File: src/rtl/ppa_sum_stage.sv
`default_nettype none
// ============================================================================
// Module      : ppa_sum_stage
// Description : Final sum stage of a parallel-prefix adder. It forms the carries
//               from the prefix-tree group generate/propagate and the carry-in,
//               then computes sum, carry-out and signed overflow. Results pass
//               through a 2-entry ready/valid output buffer.
// Revision    : 1.0 - initial release
// ============================================================================
module ppa_sum_stage #(
    parameter int WIDTH = 16
) (
    input  logic             clk,
    input  logic             rst,
    input  logic             in_valid,
    output logic             in_ready,
    input  logic [WIDTH-1:0] p_in,
    input  logic [WIDTH-1:0] gg_in,
    input  logic [WIDTH-1:0] gp_in,
    input  logic             cin,
    output logic             out_valid,
    input  logic             out_ready,
    output logic [WIDTH-1:0] sum,
    output logic             cout,
    output logic             ovf,
    output logic [15:0]      op_count
);

    // Each entry is packed as {cout, ovf, sum}.
    localparam int ENTRY_W = WIDTH + 2;

    typedef enum logic [1:0] {
        S_EMPTY = 2'd0,
        S_ONE   = 2'd1,
        S_FULL  = 2'd2
    } state_t;

    state_t               r_state;
    state_t               w_state_next;
    logic [ENTRY_W-1:0]   r_head;
    logic [ENTRY_W-1:0]   r_tail;
    logic [15:0]          r_op_count;
    logic [WIDTH:0]       w_carry;
    logic [ENTRY_W-1:0]   w_result;
    logic                 w_in_fire;
    logic                 w_out_fire;
    logic                 w_load_head;
    logic                 w_load_tail;
    logic                 w_promote;

    // Carry into bit i is the group generate of bits below it, plus cin when
    // the whole lower group propagates.
    assign w_carry[0] = cin;
    for (genvar i = 1; i <= WIDTH; i++) begin : g_carry
        assign w_carry[i] = gg_in[i-1] | (gp_in[i-1] & cin);
    end

    assign w_result = {w_carry[WIDTH],
                       w_carry[WIDTH] ^ w_carry[WIDTH-1],
                       p_in ^ w_carry[WIDTH-1:0]};

    // Handshake flags are decoded from the registered state only; gating with
    // rst keeps both sides quiet while reset is held.
    assign in_ready   = (r_state != S_FULL)  && !rst;
    assign out_valid  = (r_state != S_EMPTY) && !rst;
    assign w_in_fire  = in_valid  && in_ready;
    assign w_out_fire = out_valid && out_ready;

    assign sum      = rst ? '0 : r_head[WIDTH-1:0];
    assign ovf      = rst ? 1'b0 : r_head[WIDTH];
    assign cout     = rst ? 1'b0 : r_head[WIDTH+1];
    assign op_count = rst ? 16'd0 : r_op_count;

    // Next-state and buffer-update decode for the EMPTY/ONE/FULL buffer.
    always_comb begin
        w_state_next = r_state;
        w_load_head  = 1'b0;
        w_load_tail  = 1'b0;
        w_promote    = 1'b0;
        case (r_state)
            S_EMPTY: begin
                if (w_in_fire) begin
                    w_state_next = S_ONE;
                    w_load_head  = 1'b1;
                end
            end
            S_ONE: begin
                if (w_in_fire && w_out_fire) begin
                    // Head leaves and the new result takes its place.
                    w_load_head  = 1'b1;
                end else if (w_in_fire) begin
                    w_state_next = S_FULL;
                    w_load_tail  = 1'b1;
                end else if (w_out_fire) begin
                    w_state_next = S_EMPTY;
                end
            end
            S_FULL: begin
                // in_ready is low here, so no input can be accepted.
                if (w_out_fire) begin
                    w_state_next = S_ONE;
                    w_promote    = 1'b1;
                end
            end
            default: begin
                w_state_next = S_EMPTY;
            end
        endcase
    end

    // State, buffer entries and output transfer counter.
    always_ff @(posedge clk) begin
        if (rst) begin
            r_state    <= S_EMPTY;
            r_head     <= '0;
            r_tail     <= '0;
            r_op_count <= 16'd0;
        end else begin
            r_state <= w_state_next;
            if (w_load_head) begin
                r_head <= w_result;
            end else if (w_promote) begin
                r_head <= r_tail;
            end
            if (w_load_tail) begin
                r_tail <= w_result;
            end
            if (w_out_fire) begin
                r_op_count <= r_op_count + 16'd1;
            end
        end
    end

endmodule
`default_nettype wire

File: config.mk
export PLATFORM = ihp-sg13g2
export DESIGN_NAME = ppa_sum_stage
export DESIGN_NICKNAME = d
export VERILOG_FILES = /design/src/rtl/ppa_sum_stage.sv
export SDC_FILE = /design/constraint.sdc
export NUM_CORES = 1
export LEC_CHECK = 0
export BUFFER_PORTS_ARGS = -buffer_cell sg13g2_buf_2
export CORE_ASPECT_RATIO = 0.9
export CORE_MARGIN = 24
export CORE_UTILIZATION = 40
export DETAILED_ROUTE_END_ITERATION = 10
export PLACE_DENSITY = 0.71
export SLEW_MARGIN = 5
export SYNTH_ARGS = -nofsm -noshare
export SYNTH_HDL_FRONTEND = slang
export SYNTH_SLANG_ARGS = --single-unit
File: constraint.sdc
create_clock -name clk -period 2 [get_ports clk]
set_input_delay 0.4 -clock clk [delete_from_list [all_inputs] [get_ports clk]]
set_output_delay 0.4 -clock clk [all_outputs]
set_load 0.05 [all_outputs]
==> flow_metrics.py, run 1 <==
metrics = {
    "die": {
        "die_w_um": 175,
        "taps": 0,
        "coreArea_sq_um": 13800,
        "dieArea_sq_um": 28300,
        "row_count": 29,
        "initial_utilization": 0.417,
        "io_pins": 89,
        "die_h_um": 162,
    },
    "clock_tree": {
        "path_clk_slew_ps": 50,
        "cts_buffers": 9,
        "cts_sinks": 54,
        "root_buffer": "buf_4",
        "cts_buffer_depth": 2,
        "cts_resized": 0,
        "cts_setup_buffers": 0,
        "cts_tree": "done",
        "insertion_delay_ps": 240,
        "cts_hold_buffers": 0,
        "htree_levels": 3,
    },
    "layout": {
        "diodes": 0,
        "area_growth_pct": 24.4,
        "nets": 616,
        "drive_gt1_frac": 0.178,
        "fin_util": 0.519,
    },
    "worst_setup_path": {
        "crit_path_start_kind": "input port",
        "crit_path_end": "sum[7]",
        "reg2reg_depth": 5,
        "r2r-end": "r_op_count[14]",
        "rrSetupSlack_ps": 610,
        "worst-setup-path-type": "input port to output port",
        "timing.rr.start": "r_state[1]",
        "setup.worst_path.start": "rst",
        "cp.arrival_ps": 1270,
        "critPathMaxStageDelay_ps": 190,
        "path_max_fanout": 8,
        "cp_cell_sequence": "buf_2 -> buf_1 -> buf_1 -> buf_1 -> nor2_1 -> buf_2",
        "required_ps": 1600,
        "worst_setup_path_end_kind": "output port",
        "cp_common_cell": "buf_1",
        "slowest_stage": "buf_1",
    },
    "yosys": {
        "ys.flop_type": "dfrbpq_1",
        "syn_inst": 398,
        "synth-seq-cells": 54,
        "synthTopCellsByArea": "dfrbpq_1 46%, a21oi_1 8.7%, nor2_1 8.1%",
        "synthTopCellsByCount": "64 x nor2_1, 55 x a21oi_1, 54 x dfrbpq_1",
        "synth_top_area_share": 0.459,
        "avgSynthCellArea_sq_um": 14.5,
        "synth_cell_type_count": 28,
        "yosys.area.top_type": "dfrbpq_1",
        "syn_area_sq_um": 5770,
        "synth.most_common_cell": "nor2_1",
        "synth-seq-area-share": 0.459,
        "synth_warnings": 1,
    },
    "place": {
        "port-buffer-count": 88,
        "place_congestion": 0.543,
        "dp.final_hpwl_mm": 10.1,
    },
    "timing": {
        "finalSetupViolCount": 0,
        "setup_tns_ps": 0,
        "min_period_ps": 1670,
        "rsz0062_at_grt": "false",
        "finalCritPeriodShare": 0.835,
        "fanout_violations": 0,
        "finalHoldViolations": 0,
        "fmax_mhz": 598,
        "worstMarginPinSlew_ps": 404,
        "timing.final.max_slew_violations": 0,
        "clock_skew_ps": 9.14,
        "relSlewSlack": 0.839,
    },
    "drt": {
        "dr.first_iter.drc_count": 158,
        "drtAntennaViolNets": 0,
        "detail_route.wl_per_cell_um": 21.7,
        "vias": 2916,
        "finalWirelength_mm": 12.2,
        "dr.pass1.iters": 4,
        "drc": 0,
        "via_per_inst": 5.18,
    },
    "outcome": {
        "status": "finished clean",
    },
    "global_route": {
        "grt_pass1_vias": 3032,
        "grt_pass1_wl_mm": 19.4,
        "overflow": 0,
        "grt_max_degree": 9,
        "antenna_found_initial": 0,
        "grt_util_all_layers": 0.0588,
    },
    "power": {
        "powerDensity_nw_per_um2": 302,
        "p_leak_nw": 439,
        "ir_drop_v": 0.00431,
    },
    "run": {
        "maxCapViolations": 0,
    },
    "min_path": {
        "min-delay-path-class": "flip-flop to flip-flop",
    },
}
==> how the worst min path moves through the flow <==
stage                     from          to  slack, ps  cells past startpoint
detailed placement   r_tail[9]   r_tail[9]        290                      2
global route         out_ready  r_state[1]        300                      2
finish              r_tail[14]  r_tail[14]        300                      2
CTS                  r_tail[8]   r_tail[8]        310                      2
global placement     r_tail[3]   r_tail[3]        290                      2
floorplan           r_tail[10]  r_tail[10]        280                      2
==> metal layers <==
layer	vias up	global-route usage	wire [um]
Metal2	1256	0.153	6940
Metal4	0	0	135
Metal5	-	0	0
Metal3	24	0.0894	5120
Metal1	1636	-	-
==> worst max-delay path, delay by kind of cell <==
| kind | cells | cell delay, ps |
|---|---|---|
| buffers and inverters | 5 | 790 |
| AND/OR/NAND/NOR | 1 | 60 |
==> sequential cells by signal, summed over array words and instances, names as in the netlist <==
register and count:
r_state 2, r_head 18, r_tail 18, r_op_count 16
==> cell usage in the layout, fill, tap and decap left out, types with 2 or more instances in the layout <==
master	n
nand2_1	35
nand3_1	3
inv_1	28
nor2_1	64
tiehi	54
xnor2_1	21
a21oi_1	55
nor3_1	45
nand2b_1	4
buf_4	9
nor2b_1	12
o21ai_1	6
nor4_1	4
buf_2	88
nand4_1	3
nor3_2	2
nand3b_1	3
dfrbpq_1	54
mux2_1	7
buf_1	40
and3_1	19
==> kinds of logic (layout without fill, tap and decap cells) <==
kind of cell           after synthesis  after routing  synth area share
AO/OA/AOI/OAI                       62             62            0.0981
XOR/XNOR                            22             22            0.0554
buffers and inverters               53            165            0.0604
flip-flops                          54             54             0.459
multiplexers                         7              7            0.0220
other                                1             54           0.00126
AND/OR/NAND/NOR                    199            199             0.304
==> area by class of cell <==
| cell class | instances | area, sq um |
|---|---|---|
| Tie cell | 54 | 392 |
| Multi-Input combinational cell | 290 | 2770 |
| Sequential cell | 54 | 2650 |
| Clock inverter | 2 | 10.9 |
| Clock buffer | 9 | 131 |
| Inverter | 26 | 142 |
| Timing Repair Buffer | 128 | 1090 |
| Fill cell | 835 | 6660 |
==> stage by stage <==
| stage | hold WS [ps] | power (mW) | cell area [sq um] | std cells | worst slack, ps |
|---|---|---|---|---|---|
| 6_report | 304 | 2.17 | 7180 | 563 | 329 |
| 5_1_grt | 302 | 2.25 | 7180 | 563 | 257 |
| 4_1_cts | 307 | 2.18 | 7180 | 563 | 339 |
| 3_5_place_dp | 293 | 1.78 | 7030 | 552 | 350 |
| 3_3_place_gp | 287 | 1.78 | 7030 | 552 | 369 |
| 2_1_floorplan | 277 | 1.69 | 6150 | 451 | 418 |
==> report_power, final <==
group	switching, mW	total (mW)	internal (mW)
Sequential	0.00767	1.51	1.50
Combinational	0.163	0.256	0.0932
Clock	0.232	0.401	0.169
No activity file was read; power rests on OpenSTA's default activity.
==> run 2, diff against run 1 <==
Settings changed: PLACE_DENSITY 0.71 to 0.73.
Clock period 2 ns to 1.5 ns, I/O delays scaled along.
==> flow_metrics.py, run 2 (same netlist as run 1, synthesis figures left out) <==
metrics = {
    "layout": {
        "reg_top3": "r_head (18), r_tail (18), r_op_count (16)",
        "diodes": 0,
        "layout_common_cells": "94 x buf_2, 64 x nor2_1, 55 x a21oi_1, 54 x dfrbpq_1, 54 x tiehi",
        "drive_gt1_frac": 0.187,
        "nets": 619,
        "area_growth_pct": 25.0,
        "final_common_cell": "buf_2",
    },
    "drt": {
        "vias": 2981,
        "finalWirelength_mm": 12.4,
        "via_per_inst": 5.27,
        "dr.pass1.iters": 4,
        "drc": 0,
        "drtAntennaViolNets": 0,
        "dr.first_iter.drc_count": 172,
        "detail_route.wl_per_cell_um": 21.9,
    },
    "clock_tree": {
        "cts_buffer_depth": 2,
        "path_clk_slew_ps": 50,
        "cts_sinks": 54,
        "root_buffer": "buf_4",
        "htree_levels": 3,
        "cts_resized": 0,
        "cts_setup_buffers": 0,
        "insertion_delay_ps": 230,
        "cts_buffers": 9,
        "cts_tree": "done",
        "cts_hold_buffers": 0,
    },
    "global_route": {
        "grt_max_degree": 9,
        "grt_util_all_layers": 0.0589,
        "grt_pass1_vias": 3083,
        "grt_pass1_wl_mm": 19.3,
        "overflow": 0,
        "antenna_found_initial": 0,
    },
    "timing": {
        "finalSetupViolCount": 0,
        "relSlewSlack": 0.874,
        "fanout_violations": 0,
        "whs_ps": 236,
        "setup_tns_ps": 0,
        "rsz0062_at_grt": "false",
        "clock_skew_ps": 5.22,
        "worstMarginPinSlew_ps": 316,
        "finalCritPeriodShare": 0.924,
        "finalHoldViolations": 0,
        "min_period_ps": 1390,
        "timing.final.max_slew_violations": 0,
        "fmax_mhz": 722,
    },
    "worst_setup_path": {
        "cp.arrival_ps": 1090,
        "worst_setup_path_end_kind": "output port",
        "worst-setup-path-type": "input port to output port",
        "path_max_fanout": 8,
        "required_ps": 1200,
        "crit_path_start_kind": "input port",
        "rrSetupSlack_ps": 250,
    },
    "place": {
        "place_congestion": 0.549,
        "dp.final_hpwl_mm": 10.5,
        "port-buffer-count": 88,
    },
    "die": {
        "row_count": 29,
        "initial_utilization": 0.417,
        "io_pins": 89,
        "die_w_um": 175,
        "taps": 0,
        "dieArea_sq_um": 28300,
        "coreArea_sq_um": 13800,
        "die_h_um": 162,
    },
    "min_path": {
        "min-delay-path-class": "input port to flip-flop",
    },
    "power": {
        "p_leak_nw": 440,
        "ir_drop_v": 0.00661,
        "powerDensity_nw_per_um2": 400,
    },
    "outcome": {
        "status": "finished clean",
    },
    "run": {
        "maxCapViolations": 0,
    },
}
-- run 2: metrics by stage --
step,cell area [sq um],power (mW),cells,setup slack [ps],utilization
2_1_floorplan,6150,2.26,451,118,-
3_3_place_gp,7070,2.37,555,149,0.511
3_5_place_dp,7070,2.38,555,97.2,0.511
4_1_cts,7210,2.90,566,95.6,0.521
5_1_grt,7210,3.00,566,28.1,0.521
6_report,7210,2.88,566,114,0.521
-- run 2: metal layers --
layer / global-route usage / up-vias / part of all wire / routed length, um
Metal1: - / 1641 / - / -
Metal2: 0.154 / 1275 / 0.55 / 6830
Metal3: 0.0886 / 65 / 0.42 / 5230
Metal4: 0.00111 / 0 / 0.027 / 329
Metal5: 0 / - / 0 / 0
-- run 2: final cells by class --
| cell class | count | area (sq um) |
|---|---|---|
| repair buffers | 131 | 1120 |
| inverters | 26 | 142 |
| multi-input cells | 290 | 2770 |
| tie cells | 54 | 392 |
| fillers | 837 | 6630 |
| clock inverters | 2 | 10.9 |
| flip-flops and latches | 54 | 2650 |
| clock buffers | 9 | 131 |
-- run 2: worst paths after layout --
| kind | from | to | depth (start not counted) |
|---|---|---|---|
| setup reg to reg | r_state[1] | r_op_count[7] | 5 |
| hold reg to reg | r_tail[8] | r_tail[8] | 2 |
| hold / removal | out_ready | r_state[1] | 2 |
| setup / recovery | rst | sum[10] | 6 |
-- run 2: power breakdown --
part           internal (mW)  total (mW)  switching (mW)
Clock                  0.226       0.526           0.300
Combinational          0.127       0.344           0.217
Sequential              2.00        2.01          0.0107
-- run 2: critical path, cell delays in order --
cell    delay, ps
buf_2          70
buf_1         140
buf_1         180
buf_1         190
nor2_1         70
buf_2         140
==> run 3, diff against run 2 <==
Settings changed: ABC_AREA set to 1, GPL_ROUTABILITY_DRIVEN set to 0, GPL_TIMING_DRIVEN set to 0, PLACE_DENSITY 0.73 to 0.75.
==> flow_metrics.py, run 3 <==
metrics = {
    "outcome": {
        "status": "finished clean",
    },
    "drt": {
        "detail_route.wl_per_cell_um": 24.1,
        "wl_metal2_mm": 6.99,
        "vias": 2838,
        "dr.first_iter.drc_count": 126,
        "drc": 0,
        "via_per_inst": 5.21,
        "dr.pass1.iters": 4,
        "finalWirelength_mm": 13.1,
        "dr_wl_metal4_um": 550,
        "wl_metal3_mm": 5.57,
        "drtAntennaViolNets": 0,
    },
    "die": {
        "die_w_um": 168,
        "row_count": 27,
        "io_pins": 89,
        "taps": 0,
        "dieArea_sq_um": 26100,
        "initial_utilization": 0.422,
        "coreArea_sq_um": 12200,
        "die_h_um": 156,
    },
    "clock_tree": {
        "path_clk_slew_ps": 50,
        "cts_buffers": 9,
        "htree_levels": 3,
        "cts_tree": "done",
        "root_buffer": "buf_4",
        "cts_sinks": 54,
        "cts_hold_buffers": 0,
        "cts_buffer_depth": 2,
        "insertion_delay_ps": 240,
    },
    "worst_setup_path": {
        "cp.arrival_ps": 1570,
        "cp_cell_sequence": "nor2_2 -> nor3_2 -> buf_2 -> nand3_1 -> nor3_2 -> nand4_1 -> buf_2 -> nor2_2 -> nand2_2 -> nor2_2 -> nor2_2 -> nor3_2",
        "slowest_stage": "dfrbpq_2",
        "cp_common_cell": "nor2_2",
        "crit_family": "simple AND/OR/NAND/NOR gates",
        "timing.rr.start": "r_state[1]",
        "rrSetupSlack_ps": 40,
        "path_buf_inv": 2,
        "r2r-end": "r_op_count[13]",
        "required_ps": 1600,
        "crit_path_start_kind": "flip-flop",
        "worst_setup_path_end_kind": "flip-flop",
        "reg2reg_depth": 12,
        "worst-setup-path-type": "flip-flop to flip-flop",
        "path_max_fanout": 3,
        "critPathMaxStageDelay_ps": 210,
    },
    "timing": {
        "finalCritPeriodShare": 0.975,
        "timing.final.max_slew_violations": 0,
        "clock_skew_ps": 6.48,
        "fanout_violations": 0,
        "worstMarginPinSlew_ps": 218,
        "min_period_ps": 1460,
        "fmax_mhz": 683,
        "relSlewSlack": 0.913,
        "whs_ps": 287,
        "rsz0062_at_grt": "true",
        "finalSetupViolCount": 0,
        "finalHoldViolations": 0,
    },
    "yosys": {
        "synthTopCellsByCount": "54 x dfrbpq_1, 39 x inv_1, 38 x nand2_1",
        "synth_top_area_share": 0.514,
        "syn_inst": 341,
        "syn_area_sq_um": 5150,
        "ys.flop_type": "dfrbpq_1",
        "synthTopCellsByArea": "dfrbpq_1 51%, a21oi_1 6.5%, nand2_1 5.4%",
        "synth.most_common_cell": "dfrbpq_1",
        "synth-seq-cells": 54,
        "yosys.area.top_type": "dfrbpq_1",
        "avgSynthCellArea_sq_um": 15.1,
        "synth_warnings": 1,
        "synth-seq-area-share": 0.514,
        "synth_cell_type_count": 22,
    },
    "place": {
        "dp.final_hpwl_mm": 10.3,
        "dp_cells": 499,
        "port-buffer-count": 86,
    },
    "layout": {
        "final_common_cell": "buf_2",
        "fin_util": 0.580,
        "layout_common_cells": "99 x buf_2, 54 x tiehi, 52 x dfrbpq_1, 46 x buf_1, 39 x inv_1",
        "area_growth_pct": 37.4,
        "final_cells": 545,
        "reg_top3": "r_head (18), r_tail (18), r_op_count (16)",
        "nets": 598,
        "diodes": 0,
        "drive_gt1_frac": 0.273,
    },
    "power": {
        "ir_drop_v": 0.00589,
        "powerDensity_nw_per_um2": 419,
        "total_power_mw": 2.96,
        "p_leak_nw": 355,
    },
    "min_path": {
        "min_delay_worst_endpoint": "r_op_count[1]",
        "hp-start": "rst",
        "min-delay-path-class": "input port to flip-flop",
        "hold_path_depth": 3,
    },
    "global_route": {
        "grt_max_degree": 9,
        "grt_pass1_wl_mm": 20.1,
        "antenna_found_initial": 0,
        "overflow": 0,
        "grt_pass1_vias": 3023,
        "grt_util_all_layers": 0.0686,
    },
    "run": {
        "maxCapViolations": 0,
    },
}
==> run 3: tightest hold or removal path: cells and delay by family <==
family	cells	cell delay [ps]
simple gates	1	40
buf+inv	2	140
==> run 3: power by group <==
group / total, mW / internal, mW / switching [mW]
registers: 2.04 / 2.03 / 0.0142
logic: 0.387 / 0.160 / 0.226
clock network: 0.535 / 0.226 / 0.309
==> run 3: how the worst max path moves through the flow <==
stage	from	cells past startpoint	end	slack, ps
global placement	out_ready	10	r_head[17]	-330
CTS	r_state[0]	12	r_op_count[14]	-10
finish	r_state[1]	12	r_op_count[13]	40
floorplan	rst	9	r_op_count[15]	-10
global route	r_state[1]	12	r_op_count[14]	-80
detailed placement	out_ready	14	r_head[17]	-720
==> run 3: routing by layer <==
layer	up-vias	track usage	part of all wire
Metal1	1504	-	-
Metal2	1246	0.178	0.53
Metal3	88	0.105	0.42
Metal4	0	0	0.042
Metal5	-	0	0
==> run 3: what timing repair did <==
item / 4_1_cts / 5_1_grt
pin swaps: 9 / 12
gates resized for setup: 32 / 18
endpoints found under the setup margin: 45 / 58
setup buffers: 28 / 11
==> run 3: cells by family (layout without fill, tap and decap cells) <==
family / after synthesis / after routing / share of synthesized area
AND/OR/NAND/NOR: 132 / 132 / 0.215
AO/OA/AOI/OAI: 83 / 83 / 0.156
flip-flops: 54 / 54 / 0.514
buffers and inverters: 54 / 205 / 0.0659
XOR/XNOR: 17 / 17 / 0.0479
other: 1 / 54 / 0.00141
==> run 3: per-stage QoR <==
step / TNS, ps / instance area (sq um) / setup WS [ps]
floorplan: -9.77 / 5540 / -9.77
global route: -388 / 7070 / -77.3
finish: 0 / 7070 / 36.9
detailed placement: -16650 / 6450 / -722
global placement: -7790 / 6320 / -330
CTS: -34.1 / 6910 / -12.6
==> run 3: area by class of cell <==
| cell class | count | area [sq um] |
|---|---|---|
| fillers | 688 | 5130 |
| flip-flops and latches | 54 | 2650 |
| multi-input cells | 232 | 2230 |
| repair buffers | 140 | 1310 |
| tie cells | 54 | 392 |
| inverters | 39 | 216 |
| clock buffers | 9 | 131 |
| plain buffers | 15 | 129 |
| clock inverters | 2 | 10.9 |
